===== src/rtl/cpu_dbg_pkg.sv =====
// Shared debug-infrastructure types and default widths used by the CPU and its trace unit.
package cpu_dbg_pkg;

    // Default fetch-stream widths, shared with the CPU core.
    localparam int DEF_ADDR_W  = 16;
    localparam int DEF_INSTR_W = 32;

    // One trace entry is {rom_addr, instruction}.
    localparam int TRACE_ENTRY_W = DEF_ADDR_W + DEF_INSTR_W;

    typedef enum logic [1:0] {
        IDLE,
        CAPTURE,
        DONE
    } trace_state_t;

endpackage


===== src/rtl/trace_ram.sv =====
// Trace storage: DEPTH x WIDTH, one synchronous write port, one registered read port.
module trace_ram #(
    parameter int DEPTH = 16,
    parameter int WIDTH = 48,
    parameter int AW    = $clog2(DEPTH)
) (
    input  logic             clock,
    input  logic             reset,
    input  logic             wr_en,
    input  logic [AW-1:0]    wr_addr,
    input  logic [WIDTH-1:0] wr_data,
    input  logic             rd_en,
    input  logic [AW-1:0]    rd_addr,
    output logic [WIDTH-1:0] rd_data
);

    logic [WIDTH-1:0] mem [DEPTH];

    // Write port: store the snooped entry at the write address.
    // NOTE: the storage array is deliberately not reset; only the control state and the read register are.
    always_ff @(posedge clock) begin
        if (wr_en) begin
            mem[wr_addr] <= wr_data;
        end
    end

    // Read port: registered output gives one cycle of read latency and holds between reads.
    // NOTE: sequential state is always assigned with <= so every register samples pre-edge values.
    always_ff @(posedge clock or posedge reset) begin
        if (reset) begin
            rd_data <= '0;
        end else if (rd_en) begin
            rd_data <= mem[rd_addr];
        end
    end

endmodule


===== src/rtl/cpu_trace_buffer.sv =====
// Fetch-stream trace capture with a programmable cycle limit, halt request and drain port.
module cpu_trace_buffer
    import cpu_dbg_pkg::*;
#(
    parameter int ADDR_W      = DEF_ADDR_W,
    parameter int INSTR_W     = DEF_INSTR_W,
    parameter int DEPTH       = 16,
    parameter int CYCLE_LIMIT = 15,
    parameter int CNT_W       = 16
) (
    input  logic                       clock,
    input  logic                       reset,
    input  logic                       arm,
    input  logic                       mode_wrap,
    input  logic                       sample_en,
    input  logic [ADDR_W-1:0]          rom_addr,
    input  logic [INSTR_W-1:0]         instruction,
    output logic                       halt,
    output logic                       capturing,
    input  logic                       rd_req,
    output logic                       rd_valid,
    output logic [ADDR_W+INSTR_W-1:0]  rd_data,
    output logic [$clog2(DEPTH+1)-1:0] count,
    output logic                       overflow
);

    localparam int ENTRY_W = ADDR_W + INSTR_W;
    localparam int PTR_W   = $clog2(DEPTH);
    localparam int CNT_O_W = $clog2(DEPTH + 1);
    localparam logic [CNT_O_W-1:0] FULL_CNT    = CNT_O_W'(DEPTH);
    localparam logic [CNT_O_W-1:0] ALMOST_FULL = CNT_O_W'(DEPTH - 1);
    localparam logic [CNT_W-1:0]   LAST_CYC    = CNT_W'(CYCLE_LIMIT - 1);

    // Elaboration checks: the pointers rely on power-of-two wrap, and the cycle counter must reach the limit.
    if ((DEPTH < 2) || ((DEPTH & (DEPTH - 1)) != 0)) begin : g_depth_check
        $error("cpu_trace_buffer: DEPTH must be a power of two and at least 2");
    end
    if ((CNT_W < 31) && (CYCLE_LIMIT >= (1 << CNT_W))) begin : g_cnt_w_check
        $error("cpu_trace_buffer: CNT_W is too narrow to count to CYCLE_LIMIT");
    end

    trace_state_t       state_q, state_d;
    logic [PTR_W-1:0]   wr_ptr, rd_ptr;
    logic [CNT_O_W-1:0] count_q;
    logic [CNT_W-1:0]   cyc_q;
    logic               wrap_q;
    logic               overflow_q;
    logic               halt_q;
    logic               rd_valid_q;

    logic wr_en, rd_en, overwrite, limit_hit, fills;

    // Datapath strobes; arm overrides any write or read in the same cycle.
    always_comb begin
        wr_en     = (state_q == CAPTURE) && sample_en && !arm;
        rd_en     = (state_q == DONE) && rd_req && !arm && (count_q != '0);
        overwrite = wr_en && wrap_q && (count_q == FULL_CNT);
        limit_hit = (CYCLE_LIMIT != 0) && (cyc_q == LAST_CYC);
        fills     = wr_en && !wrap_q && (count_q == ALMOST_FULL);
    end

    // Next-state logic: arm restarts from any state; capture ends at the cycle limit or a stop-mode fill.
    // NOTE: state_d takes its hold value first so no path through this block can infer a latch.
    always_comb begin
        state_d = state_q;
        if (arm) begin
            state_d = CAPTURE;
        end else begin
            case (state_q)
                CAPTURE: if (limit_hit || fills) state_d = DONE;
                default: state_d = state_q;
            endcase
        end
    end

    // State register.
    always_ff @(posedge clock or posedge reset) begin
        if (reset) begin
            state_q <= IDLE;
        end else begin
            state_q <= state_d;
        end
    end

    // Pointers, occupancy, cycle counter, flags and registered halt / read-valid.
    always_ff @(posedge clock or posedge reset) begin
        if (reset) begin
            wr_ptr     <= '0;
            rd_ptr     <= '0;
            count_q    <= '0;
            cyc_q      <= '0;
            wrap_q     <= 1'b0;
            overflow_q <= 1'b0;
            halt_q     <= 1'b0;
            rd_valid_q <= 1'b0;
        end else begin
            halt_q     <= (state_d == DONE);
            rd_valid_q <= rd_en;
            if (arm) begin
                wr_ptr     <= '0;
                rd_ptr     <= '0;
                count_q    <= '0;
                cyc_q      <= '0;
                overflow_q <= 1'b0;
                wrap_q     <= mode_wrap;
            end else begin
                if (state_q == CAPTURE) begin
                    cyc_q <= cyc_q + 1'b1;
                end
                if (wr_en) begin
                    wr_ptr <= wr_ptr + 1'b1;
                    if (overwrite) begin
                        // Full in wrap mode: the oldest entry is lost, so the read side moves past it.
                        rd_ptr     <= rd_ptr + 1'b1;
                        overflow_q <= 1'b1;
                    end else begin
                        count_q <= count_q + 1'b1;
                    end
                end
                if (rd_en) begin
                    rd_ptr  <= rd_ptr + 1'b1;
                    count_q <= count_q - 1'b1;
                end
            end
        end
    end

    trace_ram #(
        .DEPTH (DEPTH),
        .WIDTH (ENTRY_W),
        .AW    (PTR_W)
    ) u_ram (
        .clock   (clock),
        .reset   (reset),
        .wr_en   (wr_en),
        .wr_addr (wr_ptr),
        .wr_data ({rom_addr, instruction}),
        .rd_en   (rd_en),
        .rd_addr (rd_ptr),
        .rd_data (rd_data)
    );

    assign halt      = halt_q;
    assign capturing = (state_q == CAPTURE);
    assign rd_valid  = rd_valid_q;
    assign count     = count_q;
    assign overflow  = overflow_q;

endmodule


===== config.mk =====
export PLATFORM = ihp-sg13g2
export DESIGN_NAME = cpu_trace_buffer
export DESIGN_NICKNAME = d
export VERILOG_FILES = /design/src/rtl/cpu_dbg_pkg.sv /design/src/rtl/trace_ram.sv /design/src/rtl/cpu_trace_buffer.sv
export SDC_FILE = /design/constraint.sdc
export NUM_CORES = 1
export LEC_CHECK = 0
export BUFFER_PORTS_ARGS = -buffer_cell sg13g2_buf_2
export CELL_PAD_IN_SITES_DETAIL_PLACEMENT = 0
export CELL_PAD_IN_SITES_GLOBAL_PLACEMENT = 1
export CORE_MARGIN = 20
export CORE_UTILIZATION = 54
export CTS_CLUSTER_SIZE = 5
export DETAILED_ROUTE_END_ITERATION = 10
export GPL_TIMING_DRIVEN = 0
export MAX_ROUTING_LAYER = Metal4
export PLACE_DENSITY = 0.85
export SYNTH_ARGS = -nofsm -noshare
export SYNTH_HDL_FRONTEND = slang
export SYNTH_SLANG_ARGS = --single-unit

===== constraint.sdc =====
create_clock -name clock -period 2.2 [get_ports clock]
set_clock_uncertainty 0.2 [all_clocks]
set_input_delay 0.11 -clock clock [delete_from_list [all_inputs] [get_ports clock]]
set_output_delay 0.11 -clock clock [all_outputs]
set_load 0.02 [all_outputs]

==> Yosys cells after proc, flatten, opt, wreduce, memory -nomap -nowiden <==
Memories as Yosys holds them, arrays and structs flattened. A register that Yosys moved wholly into a read port is not among the register bits.
Cells that the tools add are included.
{ "word_totals": {"elab_cells": 63, "ramBits": 768, "in_bits": 54, "out_inout_bits": 57, "reg_bits": 35, "n_memories": 1} }
{ "memory_table": {"columns": ["name", "depth", "word_bits", "read_ports", "rd_clocked_by_memory_dff", "write_ports", "line_no", "source"], "rows": [
  ["u_ram.mem", 16, 48, 1, 1, 1, "trace_ram.sv:17", "logic [WIDTH-1:0] mem [DEPTH];"]
]} }
{ "classes": {"n_addsub": 5, "eq_ne": 7, "n_reduce_logical": 21, "muxes": 20} }
{ "op_table": {"columns": ["cell", "n"], "rows": [
  ["16-bit 2-to-1 mux", 2],
  ["4-bit 2-to-1 mux", 6],
  ["5-bit 2-to-1 mux", 4],
  ["16-bit by 1-bit adder with 16-bit output, second input constant", 1],
  ["16-bit by 4-bit equality test with 1-bit output, second input constant", 1],
  ["1-bit logical AND", 9],
  ["4-bit by 1-bit adder with 4-bit output, second input constant", 2],
  ["2-bit 2-to-1 mux", 3],
  ["2-bit AND reduction", 3],
  ["2-bit nonzero test", 3],
  ["3-bit nonzero test", 2],
  ["5-bit by 1-bit adder with 5-bit output, second input constant", 1],
  ["5-bit by 4-bit equality test with 1-bit output, second input constant", 1],
  ["5-bit equality test, second input constant", 1],
  ["1-bit 2-to-1 mux", 5],
  ["5-bit nonzero test", 1],
  ["5-bit by 1-bit subtractor with 5-bit output, second input constant", 1],
  ["2-bit equality test, second input constant", 2],
  ["3-bit != test, second input constant", 1],
  ["2-bit by 1-bit equality test with 1-bit output, second input constant", 1],
  ["1-bit logical NOT", 2],
  ["1-bit logical OR", 1]
]} }

==> Longest topological paths before layout <==
Gate-level depths: netlist of the first run.
{ "logic_depth": {"ltp_word": 10, "mapped_depth": 12} }

==> Modules after synthesis <==
Synthesis of the first run repeated with hierarchy kept, for this count alone.
{ "unflattened": {"hier_cells": 2738, "area_unflattened_um2": 73955.5} }
{ "by_module_without_submodules": {"columns": ["module", "seq_area_each_um2", "cells_each", "n_inst", "area_each_um2"], "rows": [
  ["trace_ram", 39974.9, 2550, 1, 70635.2],
  ["cpu_trace_buffer", 1714.6, 188, 1, 3320.3]
]} }

==> Worst setup path after synthesis of the first run <==
OpenSTA, ideal clock, no wires.
{ "synth_timing": {"path_kind": "reg-to-reg", "from": "register state_q[0]", "to": "memory u_ram.mem[12][27]", "n_path_buf": 7, "path_stages_with_launch": 13, "slack_ns": 0.560, "setup_time_ns": 0.122, "t_arrival_ns": 1.318, "cell_sequence": "dfrbpq_1 -> buf_8 -> nor2b_2 -> buf_8 -> and2_2 -> buf_8 -> nand4_1 -> buf_4 -> nor3_2 -> buf_8 -> buf_16 -> buf_16 -> mux2_1"} }
{ "synth_between": {"elab_chain_cells": 5} }
{ "synth_lines": {"columns": ["element", "line_no", "source"], "rows": [
  ["start, declared", "cpu_trace_buffer.sv:42", "trace_state_t state_q, state_d;"],
  ["start signal, assigned", "cpu_trace_buffer.sv:81", "state_q <= state_d;"],
  ["2-bit by 1-bit equality test with 1-bit output", null, null],
  ["net capturing", "cpu_trace_buffer.sv:19", "output logic capturing,"],
  ["1-bit logical AND (2 in a row)", "cpu_trace_buffer.sv:55", "wr_en = (state_q == CAPTURE) && sample_en && !arm;"],
  ["1-bit 2-to-1 mux", "trace_ram.sv:22", "if (wr_en) begin"],
  ["1-bit 2-to-1 mux (implied by the code)", "trace_ram.sv:23", "mem[wr_addr] <= wr_data;"],
  ["end, declared", "trace_ram.sv:17", null]
]} }
The timed path passes the listed nets, and every way through them passes these cells.

==> summary.txt, run 1 <==
Cells and area
  • Final nets: 3873
  • Synthesis-to-finish area growth: 27.6%
  • Multi-input gate area: 25100 um^2
  • ANT cells: 0
  • Fin util: 69.7%
  • Layout cell share with drive strength beyond 1: 14.3%
  • Count of non-filler cells in the finished layout: 3830
  • # fillers: 5127
  • Storage element area: 41700 um^2

Worst setup path
  • CP startpoint kind: flip-flop
  • Crit path max fanout: 8
  • WP data arrival: ~2.2 ns
  • Setup crit end kind: flip-flop
  • Crit Path Class: reg2reg
  • Required time worst endpoint: 2.28 ns

Routing
  • Drt via density: around 6.4
  • Routed WL per cell: 41.5 um
  • First-pass iteration count of the detailed router: 5
  • Routed WL: roughly 160000 um
  • Antenna Nets Post-Route: 0
  • Initial DRC Count: 1478
  • DRC errors left: 0
  • Via Count: 24343

Die
  • Die height: 403 um
  • DIE WIDTH: 403 um
  • I/O pins: 111
  • Tap cells: 0
  • Starting Density: 54.6%
  • # rows: between 90 and 100
  • Core area: 130000 um^2
  • Die ar.: about 160000 um^2

CTS
  • CTS buffer count: 220
  • Clock sink count: 851
  • Maximum buffer depth of the clock tree: 4
  • Clock insertion delay at the later pin of the skew report: 0.41 ns
  • Worst-path clk slew: 0.02 ns
  • Root Buffer: buf_16
  • CTS tree: built
  • H-Tree Level Count: 5

Global route
  • Number of global-route vias before repair: 26098
  • Overall global routing resource usage: 17.4%
  • Initial antenna violation count: 1
  • Global-route wire length before repair: roughly 230000 um
  • Grt ovf: 0
  • Largest net degree at the start of global routing: 17

Yosys
  • Mapped cell area: 71000 um^2
  • Yosys warns: 1
  • Top FF cell, synth: dfrbpq_1
  • Register bit count reported by yosys: 851
  • Yosys cell types: 40
  • Cells after Synth: 2491
  • Syn avg cell area: 28.5 um^2
  • Post-synthesis sequential area ratio: about 60%

Place
  • IO Port Bufs: 61
  • Placed cell count: approximately 3500
  • RD Place Congestion: 0.583
  • Post-DP HPWL: 117000 um

STA
  • Relative slew slack: ~76%
  • Pins Over Slew Limit: 0
  • Fin. Hold Viols: 0
  • Max Freq: 0.468 GHz
  • Final setup violation count: 0
  • Tightest Pin Transition: 0.591 ns
  • Number of max-fanout violations in the final report: 1
  • Final period utilization: 97.1%
  • Fin crit period: roughly 2.1 ns

Power and ir drop
  • Maximum VDD drop: 17900 uV
  • Power Total: 46.8 mW
  • Power per cell area: ~520 nW/um^2
  • Leak Pwr: 3300 nW

Min path
  • Min-delay worst type: reg2reg

Outcome
  • Failing checks: max-fanout violations
  • Outcome: finished, violations left

Run
  • Number of max-cap violations: 0
[final timing paths]
check                            startpoint                 to  slack [ns]  cells after the start
max                               rd_ptr[2]  u_ram.rd_data[28]        0.06                      9
min                        u_ram.rd_data[0]   u_ram.rd_data[0]        0.10                      1
max reg2reg                       rd_ptr[2]  u_ram.rd_data[28]        0.06                      9
min reg2reg                u_ram.rd_data[0]   u_ram.rd_data[0]        0.10                      1
max in group asynchronous             reset  u_ram.rd_data[15]        0.47                      7
min in group asynchronous             reset  u_ram.rd_data[11]        0.13                      3
[per-stage QoR]
| stage | TNS [ns] | area (um^2) | setup slack [ns] | hold slack, ns |
|---|---|---|---|---|
| floorplan | 0 | 76500 | 0.244 | 0.0392 |
| global placement | -80.09 | 77100 | -1.05 | 0.0859 |
| detailed placement | -85.40 | 78700 | -0.510 | 0.102 |
| CTS | 0 | 90300 | 0.00310 | 0.0966 |
| global route | -0.00234 | 90500 | -0.00234 | 0.116 |
| finish | 0 | 90500 | 0.0628 | 0.104 |
[routing by layer]
metal   up-vias  routed length [um]  track usage (%)
Metal2    11715               84200             31.3
Metal4        0                6390            0.633
Metal5        -                   0                -
Metal1    11973                   -                -
Metal3      655               68500             19.7
[logic make-up (layout without fill, tap and decap cells)]
logic type	after synthesis	count (layout)	share of synthesized area, %
AO/OA/AOI/OAI	205	205	3.12
XOR/XNOR	23	23	0.470
buffers and inverters	319	891	5.86
flip-flops	851	851	58.7
multiplexers	969	969	30.2
other	1	768	0.0102
AND/OR/NAND/NOR	123	123	1.62
[cell type report]
class                      count  share of cell area [%]
tie                          768                    6.16
sequential                   851                    46.0
timing repair buffer         339                    3.86
inverter                      11                  0.0661
clock buffer                 232                    11.6
clock inverter                 1                 0.00601
multi-input combinational   1320                    27.7
buffer                       308                    4.53
[cells in the final DEF (no fill, tap or decap), drive strengths merged, types with 6 or more instances in the layout]
master / netlist / routed
and2: 10 / 10
nand2: 15 / 15
dfrbpq: 851 / 851
buf: 308 / 825
mux4: 192 / 192
a21oi: 55 / 55
tiehi: 1 / 768
a21o: 48 / 48
nor2b: 10 / 10
nor2: 43 / 43
nor4: 7 / 7
nand2b: 8 / 8
nand4: 7 / 7
a22oi: 97 / 97
nor3: 6 / 6
nand3: 7 / 7
mux2: 777 / 777
dlygate4sd3: 0 / 54
xnor2: 7 / 7
inv: 11 / 12
xor2: 16 / 16
[flip-flops by register name, indices dropped and copies added, names as in the netlist]
signal	count
count	5
cyc_q	16
halt	1
overflow	1
rd_ptr	4
rd_valid	1
state_q	2
u_ram.mem	768
u_ram.rd_data	48
wr_ptr	4
wrap_q	1
[cell usage after synthesis, types with 3 or more instances]
| cell | count | share of area (%) |
|---|---|---|
| dfrbpq_1 | 851 | 59 |
| nor3_1 | 4 | 0.051 |
| mux2_1 | 776 | 20 |
| buf_8 | 67 | 2.2 |
| buf_1 | 163 | 1.7 |
| and2_1 | 9 | 0.12 |
| buf_16 | 14 | 0.89 |
| nand2b_1 | 8 | 0.10 |
| xor2_1 | 16 | 0.33 |
| nor2_2 | 6 | 0.092 |
| a21oi_1 | 55 | 0.70 |
| nor4_1 | 4 | 0.061 |
| buf_2 | 42 | 0.54 |
| buf_4 | 22 | 0.45 |
| nand2_1 | 14 | 0.14 |
| o21ai_1 | 3 | 0.038 |
| a21o_1 | 48 | 0.86 |
| nand4_1 | 7 | 0.11 |
| a22oi_1 | 97 | 1.5 |
| nor2b_1 | 9 | 0.12 |
| nor2_1 | 37 | 0.38 |
| xnor2_1 | 7 | 0.14 |
| nand3_1 | 7 | 0.089 |
| mux4_1 | 192 | 10 |
| inv_1 | 11 | 0.084 |
| nor4_2 | 3 | 0.092 |
[power by group]
part	internal, mW	total [mW]	switching (mW)
clock	15.3	21.1	5.89
sequential	22.6	23.0	0.428
combinational	1.62	2.65	1.03
[worst max-delay path, stage by stage (launching register included)]
cell,delay [ns]
dfrbpq_1,0.17
buf_2,0.15
buf_2,0.14
buf_2,0.22
buf_2,0.22
buf_2,0.29
mux4_1,0.30
a22oi_1,0.09
a21oi_1,0.11
a21o_1,0.12
[repair_timing]
action | 4_1_cts | 5_1_grt
setup buffers | 0 | 4
hold endpoints to repair | 409 | 0
pin swaps | 0 | 1
endpoints found under the setup margin | 320 | 239
cloned | 0 | 0
resized for setup | 89 | 50
hold buffers | 54 | 0
Power figures use the tool's default switching activity.
==> inputs of run 2 (changes only) <==
--- a/config.mk
+++ b/config.mk
@@ -9,12 +9,12 @@
 export CELL_PAD_IN_SITES_DETAIL_PLACEMENT = 0
 export CELL_PAD_IN_SITES_GLOBAL_PLACEMENT = 1
 export CORE_MARGIN = 20
-export CORE_UTILIZATION = 54
+export CORE_UTILIZATION = 49
 export CTS_CLUSTER_SIZE = 5
 export DETAILED_ROUTE_END_ITERATION = 10
 export GPL_TIMING_DRIVEN = 0
 export MAX_ROUTING_LAYER = Metal4
-export PLACE_DENSITY = 0.85
+export PLACE_DENSITY = 0.82
 export SYNTH_ARGS = -nofsm -noshare
 export SYNTH_HDL_FRONTEND = slang
 export SYNTH_SLANG_ARGS = --single-unit
==> constraint.sdc (replaced) <==
create_clock -name clock -period 1.85 [get_ports clock]
set_clock_uncertainty 0.2 [all_clocks]
set_input_delay 0.0925 -clock clock [delete_from_list [all_inputs] [get_ports clock]]
set_output_delay 0.0925 -clock clock [all_outputs]
set_load 0.02 [all_outputs]
==> run 2 against run 1 <==
Against the previous run: the run still ends with max-fanout violations unresolved; worst setup slack worse by 0.044 ns; die area increased by 9.2%; non-clock buffer count up 15; hold slack got worse by 0.010 ns; sequential share of layout area decreased by 0.87 points; register-to-register slack worse by 0.04 ns; power increased by 19%; core utilization is 4.8 points lower; wire length grew 1.8%; critical path type unchanged; critical endpoint is now u_ram.rd_data[47].
==> summary.txt, run 2 (synthesis results as in run 1) <==
Routing
  • DRC errors left: 0 (unchanged)
  • Initial DRC Count: 1217 (was 1478)
  • Drt via density: 6.32 (was 6.36)
  • Routed WL: 162000 um (was 159000 um)
  • Via Count: 24303 (was 24343)
  • Antenna Nets Post-Route: 0 (unchanged)
  • First-pass iteration count of the detailed router: 5 (unchanged)
  • Routed WL per cell: 42.1 um (was 41.5 um)

Power and ir drop
  • Psw: 8.81 mW (was 7.34 mW)
  • Pint: 47.0 mW (was 39.5 mW)
  • Maximum VDD drop: 17500 uV (was 17900 uV)
  • Clock network fraction of total power: 45.2% (about the same)
  • Sequential share of power: 49.1% (was 49.2%)
  • Switching Share: 15.8% (was 15.7%)
  • Leak Pwr: 4020 nW (was 3300 nW)
  • Comb pwr share: 5.8% (was 5.7%)
  • Power per cell area: 604 nW/um^2 (was 517 nW/um^2)

Cells and area
  • Synthesis-to-finish area growth: 30.0% (was 27.6%)
  • Fin area: 92300 um^2 (was 90500 um^2)
  • Final nets: 3888 (was 3873)
  • Layout cell share with drive strength beyond 1: 16.3% (was 14.3%)
  • Commonest non-fill, non-tap cell in the layout: dfrbpq_1 (unchanged)
  • Top Registers: u_ram.mem x768, u_ram.rd_data x48, cyc_q x16 (unchanged)
  • Most frequent cells in the layout: dfrbpq_1 (849), mux2_1 (776), tiehi (768) (was dfrbpq_1 (851), mux2_1 (776), tiehi (768))
  • Max reg flops: 768 (unchanged)
  • Count of non-filler cells in the finished layout: 3846 (was 3830)
  • Fin util: 64.9% (was 69.7%)
  • Most flop-heavy register: u_ram.mem (unchanged)

Worst setup path
  • WP data arrival: 1.92 ns (was 2.22 ns)
  • CP startpoint kind: flip-flop (unchanged)
  • Required time worst endpoint: 1.94 ns (was 2.28 ns)
  • Crit path max fanout: 8 (unchanged)
  • Setup crit end kind: flip-flop (unchanged)
  • Crit path cell chain: buf_2 > buf_4 > buf_8 > buf_2 > buf_4 > mux4_1 > a22oi_1 > a21oi_2 > a21o_1 (was buf_2 > buf_2 > buf_2 > buf_2 > buf_2 > mux4_1 > a22oi_1 > a21oi_1 > a21o_1)
  • Slowest-stage cell, CP: mux4_1 (unchanged)
  • Slowest stage delay, CP: 0.19 ns (was 0.30 ns)
  • Crit Path Class: reg2reg (unchanged)

CTS
  • Clock sink count: 851 (unchanged)
  • CTS tree: built (unchanged)
  • Clock insertion delay at the later pin of the skew report: 0.41 ns (about the same)
  • H-Tree Level Count: 5 (unchanged)
  • Maximum buffer depth of the clock tree: 4 (unchanged)
  • Root Buffer: buf_16 (unchanged)
  • CTS buffer count: 220 (unchanged)
  • Worst-path clk slew: 0.02 ns (about the same)

Place
  • Placed cell count: 3539 (unchanged)
  • DP Area: 78700 um^2 (about the same)
  • Post-Place Setup Slack: -0.841 ns (was -0.510 ns)
  • RD Place Congestion: 0.587 (was 0.583)
  • Post-DP HPWL: 120000 um (was 117000 um)
  • IO Port Bufs: 61 (unchanged)

STA
  • Number of max-fanout violations in the final report: 1 (unchanged)
  • Final setup violation count: 0 (unchanged)
  • Fin crit period: 1.83 ns (was 2.14 ns)
  • Relative slew slack: 82.2% (was 76.4%)
  • Final period utilization: 99.0% (was 97.1%)
  • Tightest Pin Transition: 0.447 ns (was 0.591 ns)
  • Pins Over Slew Limit: 0 (unchanged)
  • Fin. Hold Viols: 0 (unchanged)
  • Max Freq: 0.546 GHz (was 0.468 GHz)
  • Setup ws final: 0.0191 ns (was 0.0628 ns)

Die
  • Die ar.: 177000 um^2 (was 162000 um^2)
  • DIE WIDTH: 421 um (was 403 um)
  • # rows: 99 (was 95)
  • Starting Density: 49.9% (was 54.6%)
  • I/O pins: 111 (unchanged)
  • Tap cells: 0 (unchanged)
  • Core area: 142000 um^2 (was 130000 um^2)
  • Die height: 421 um (was 403 um)

Min path
  • Min-delay worst type: reg2reg (unchanged)

Outcome
  • Outcome: finished, violations left (unchanged)
  • Failing checks: max-fanout violations (unchanged)

Global route
  • Grt Metal2 use: 28.6% (was 31.3%)
  • Overall global routing resource usage: 16.1% (was 17.4%)
  • Metal3 GRT Util: 18.4% (was 19.7%)
  • Initial antenna violation count: 1 (unchanged)
  • Global-route wire length before repair: 232000 um (was 228000 um)
  • Number of global-route vias before repair: 26566 (was 26098)
  • Grt ovf: 0 (unchanged)
  • Largest net degree at the start of global routing: 17 (unchanged)
  • Metal4 Use GR: 0.826% (was 0.633%)
  • GR peak layer: Metal2 (unchanged)

Run
  • Number of max-cap violations: 0 (unchanged)
==> run 2: cell types whose count changed in the layout (fill, tap and decap cells not counted), moves of 3 or more <==
cell | before | now
a21oi_2 | 0 | 11
buf_16 | 245 | 260
and2_2 | 1 | 4
buf_8 | 73 | 130
and2_1 | 9 | 6
buf_1 | 293 | 247
a21oi_1 | 55 | 44
buf_2 | 157 | 133
buf_4 | 57 | 70
==> run 2: worst max-delay path: cells and delay by family, from the launching register on <==
family	cells	cell delay [ns]
flip-flops	1	0.17
multiplexers	1	0.19
AO/OA/AOI/OAI	3	0.39
buffers and inverters	5	0.75
==> run 2: area by class of cell <==
class                   count  area, um^2
clock buffers             232       10500
inverters                  11        61.7
fillers                  5976       50000
tie cells                 768        5570
diodes                      1        5.44
clock inverters             1        5.44
repair buffers            361        5020
plain buffers             301        4240
multi-input cells        1320       25200
flip-flops and latches    851       41700
==> run 2: path summary, 6_finish.rpt <==
kind / to / startpoint / cells after the start / slack [ns]
setup reg to reg: u_ram.rd_data[47] / rd_ptr[3] / 9 / 0.02
hold / removal: overflow / overflow / 2 / 0.09
setup / recovery: u_ram.rd_data[47] / rd_ptr[3] / 9 / 0.02
max in group asynchronous: cyc_q[13] / reset / 8 / 0.12
hold reg to reg: overflow / overflow / 2 / 0.09
min in group asynchronous: u_ram.rd_data[3] / reset / 4 / 0.28
==> run 2: what timing repair did <==
| action | in CTS | in global routing |
|---|---|---|
| hold buffers | 54 | 0 |
| setup buffers | 18 | 8 |
| pin swaps | 12 | 6 |
| endpoints found under the hold margin | 454 | 0 |
| cloned | 0 | 0 |
| resized for setup | 331 | 67 |
| setup endpoints to repair | 720 | 294 |
==> run 2: through the flow <==
step / hold slack, ns / setup TNS, ns / power (mW)
after global routing: 0.0834 / -0.111 / 56.8
after global placement: 0.0883 / -5.82 / 30.3
after CTS: 0.0740 / 0 / 55.7
after detailed placement: 0.0865 / -246.55 / 30.5
final: 0.0939 / 0 / 55.8
after floorplan: 0.0217 / 0 / 29.8
==> run 2: power groups by stage <==
stage               logic [mW]  registers [mW]  clock network (mW)
global route              3.44            27.5                25.9
CTS                       3.15            27.4                25.2
finish                    3.21            27.4                25.2
floorplan                 2.39            27.4                   0
detailed placement        3.00            27.5                   0
global placement          2.87            27.4                   0
==> run 2: metal layers <==
| metal | part of all wire (%) | routed length [um] |
|---|---|---|
| Metal5 | 0 | 0 |
| Metal4 | 3.4 | 5580 |
| Metal3 | 43 | 69400 |
| Metal2 | 54 | 86900 |
==> inputs of run 3 (changes only) <==
--- a/config.mk
+++ b/config.mk
@@ -14,7 +14,7 @@
 export DETAILED_ROUTE_END_ITERATION = 10
 export GPL_TIMING_DRIVEN = 0
 export MAX_ROUTING_LAYER = Metal4
-export PLACE_DENSITY = 0.82
+export PLACE_DENSITY_LB_ADDON = 0.1
 export SYNTH_ARGS = -nofsm -noshare
 export SYNTH_HDL_FRONTEND = slang
 export SYNTH_SLANG_ARGS = --single-unit
==> run 3 against run 2 <==
Against the previous run: the run still ends with max-fanout violations unresolved; cell area is 0.15% higher; global-route usage hardly changed; final cell count is 0.29% higher; clock power hardly changed; critical path depth is 2 higher; sequential power hardly changed; maximum frequency is 0.65% lower; non-clock buffer count is 10 higher; wire length is 0.11% higher; via count is 2.2% lower; critical endpoint is now u_ram.mem[2][30].
==> summary.txt, run 3 (synthesis results as in run 1) <==
CTS
  • Clock insertion delay at the later pin of the skew report: 0.41 ns (about the same)
  • CTS buffer count: 220 (unchanged)
  • H-Tree Level Count: 5 (unchanged)
  • CTS tree: built (unchanged)
  • Worst-path clk slew: 0.02 ns (about the same)
  • Root Buffer: buf_16 (unchanged)
  • Clock sink count: 851 (unchanged)
  • Maximum buffer depth of the clock tree: 4 (unchanged)

Min path
  • Min-delay worst type: reg2reg (unchanged)
  • End of the worst hold path: u_ram.rd_data[45] (was overflow)
  • Hold depth: 1 (was 2)
  • Hold path start: u_ram.rd_data[45] (was overflow)

Routing
  • Antenna Nets Post-Route: 0 (unchanged)
  • Metal2 WL: 87400 um (was 86900 um)
  • Routed WL per cell: 42.0 um (was 42.1 um)
  • First-pass iteration count of the detailed router: 5 (unchanged)
  • Initial DRC Count: 1052 (was 1217)
  • Via Count: 23766 (was 24303)
  • Routed wl Metal3: 71400 um (was 69400 um)
  • DRC errors left: 0 (unchanged)
  • Drt via density: 6.16 (was 6.32)
  • DR WL Metal4: 3280 um (was 5580 um)
  • Routed WL: 162000 um (about the same)

Die
  • Core area: 142000 um^2 (unchanged)
  • Die ar.: 177000 um^2 (unchanged)
  • # rows: 99 (unchanged)
  • Tap cells: 0 (unchanged)
  • Die height: 421 um (unchanged)
  • I/O pins: 111 (unchanged)
  • DIE WIDTH: 421 um (unchanged)
  • Starting Density: 49.9% (unchanged)

Global route
  • Number of global-route vias before repair: 26154 (was 26566)
  • Grt ovf: 0 (unchanged)
  • Initial antenna violation count: 0 (was 1)
  • Global-route wire length before repair: 232000 um (about the same)
  • Overall global routing resource usage: 16.2% (was 16.1%)
  • Largest net degree at the start of global routing: 17 (unchanged)

Place
  • RD Place Congestion: 0.586 (was 0.587)
  • Placed cell count: 3539 (unchanged)
  • DP Area: 78700 um^2 (unchanged)
  • IO Port Bufs: 61 (unchanged)
  • Post-DP HPWL: 120000 um (about the same)

Cells and area
  • Most frequent cells in the layout: dfrbpq_1 (849), mux2_1 (776), tiehi (768) (unchanged)
  • # fillers: 6076 (was 5976)
  • Fin area: 92400 um^2 (was 92300 um^2)
  • Layout cell share with drive strength beyond 1: 16.1% (was 16.3%)
  • Most flop-heavy register: u_ram.mem (unchanged)
  • Top Registers: u_ram.mem x768, u_ram.rd_data x48, cyc_q x16 (unchanged)
  • Count of non-filler cells in the finished layout: 3857 (was 3846)
  • Commonest non-fill, non-tap cell in the layout: dfrbpq_1 (unchanged)
  • Max reg flops: 768 (unchanged)
  • Final nets: 3898 (was 3888)
  • Synthesis-to-finish area growth: 30.2% (was 30.0%)
  • Fin util: 65.0% (was 64.9%)

Power and ir drop
  • Power Total: 55.8 mW (about the same)
  • Maximum VDD drop: 13200 uV (was 17500 uV)
  • Power per cell area: 603 nW/um^2 (was 604 nW/um^2)
  • Leak Pwr: 3980 nW (was 4020 nW)

STA
  • Final setup violation count: 0 (unchanged)
  • Number of max-fanout violations in the final report: 1 (unchanged)
  • Max Freq: 0.543 GHz (was 0.546 GHz)
  • Tightest Pin Transition: 0.391 ns (was 0.447 ns)
  • Final period utilization: 99.6% (was 99.0%)
  • Fin crit period: 1.84 ns (was 1.83 ns)
  • Relative slew slack: 84.4% (was 82.2%)
  • Pins Over Slew Limit: 0 (unchanged)
  • Fin. Hold Viols: 0 (unchanged)

Worst setup path
  • Setup crit end kind: flip-flop (unchanged)
  • Crit path cell chain: nand3b_1 > buf_8 > nor4_2 > buf_2 > buf_1 > and2_2 > buf_8 > buf_8 > buf_8 > buf_8 > mux2_1 (was buf_2 > buf_4 > buf_8 > buf_2 > buf_4 > mux4_1 > a22oi_1 > a21oi_2 > a21o_1)
  • Slowest stage delay, CP: 0.19 ns (about the same)
  • WP data arrival: 1.92 ns (about the same)
  • CP Buf/Inv Count: 7 (was 5)
  • Required time worst endpoint: 1.93 ns (was 1.94 ns)
  • Stages on the worst setup path: 11 (was 9)
  • CP startpoint kind: flip-flop (unchanged)
  • Worst Reg-to-Reg Cells: 11 (was 9)
  • Crit Path Class: reg2reg (unchanged)
  • Crit path max fanout: 8 (unchanged)
  • Most frequent CP cell: buf_8
  • Reg-to-Reg End: u_ram.mem[2][30] (was u_ram.rd_data[47])
  • Slowest-stage cell, CP: dfrbpq_2 (was mux4_1)
  • Worst r2r src: state_q[1] (was rd_ptr[3])
  • Delay-heaviest family, CP: buffers and inverters (unchanged)
  • R2R Setup Slk: 0.007 ns (was 0.02 ns)

Outcome
  • Outcome: finished, violations left (unchanged)
  • Failing checks: max-fanout violations (unchanged)

Run
  • Number of max-cap violations: 0 (unchanged)
## run 3: cell count changes in the layout (fill, tap and decap cells not counted), moves of 2 or more
cell,delta
a21oi_1,+7
a21oi_2,-7
buf_1,+10
buf_16,+8
buf_2,+2
buf_4,+3
buf_8,-14
## run 3: what timing repair did
action / 4_1_cts / 5_1_grt
endpoints found under the setup margin: 716 / 525
hold endpoints to repair: 435 / 0
pin swaps: 11 / 6
cloned: 0 / 0
setup buffers: 22 / 15
hold buffers: 55 / 0
resized for setup: 323 / 60
## run 3: final cells by class
class | instances | area [um^2] | area share (%)
Tie cell | 768 | 5570 | 6.03
Sequential cell | 851 | 41700 | 45.1
Buffer | 300 | 4290 | 4.64
Clock buffer | 232 | 10500 | 11.4
Timing Repair Buffer | 372 | 5150 | 5.57
Multi-Input combinational cell | 1320 | 25100 | 27.2
Inverter | 11 | 61.7 | 0.0667
Clock inverter | 1 | 5.44 | 0.00589
Antenna cell | 2 | 10.9 | 0.0118
## run 3: worst reg2reg max path: stages (launching register included)
cell	delay [ns]
dfrbpq_2	0.19
nand3b_1	0.17
buf_8	0.13
nor4_2	0.13
buf_2	0.13
buf_1	0.08
and2_2	0.13
buf_8	0.09
buf_8	0.10
buf_8	0.10
buf_8	0.10
mux2_1	0.18
## run 3: worst max path at each step
| stage | from | endpoint |
|---|---|---|
| 2_1_floorplan | state_q[0] | u_ram.mem[12][27] |
| 3_3_place_gp | rd_ptr[0] | u_ram.rd_data[38] |
| 3_5_place_dp | state_q[0] | u_ram.mem[14][32] |
| 4_1_cts | state_q[0] | u_ram.mem[11][45] |
| 5_1_grt | state_q[1] | u_ram.mem[2][46] |
| 6_report | state_q[1] | u_ram.mem[2][30] |
## run 3: metal layers
metal   GRT usage (%)  share of wire [%]
Metal2           28.5                 54
Metal3           18.9                 44
Metal4          0.362                2.0
Metal5              -                  0
## run 3: power breakdown
part | total [mW] | internal [mW] | switching, mW
Combinational | 3.19 | 1.96 | 1.23
Sequential | 27.4 | 26.9 | 0.500
Clock | 25.2 | 18.1 | 7.07
Total | 55.8 | 47.0 | 8.80
## run 3: per-stage QoR
stage | TNS (ns) | hold WS, ns | setup WS, ns
finish | 0 | 0.104 | 0.00712
global route | -1.06 | 0.0813 | -0.0290
CTS | 0 | 0.0657 | 0.000582
detailed placement | -248.47 | 0.0876 | -0.782
global placement | -12.06 | 0.0852 | -0.233
floorplan | 0 | 0.0217 | 0.210
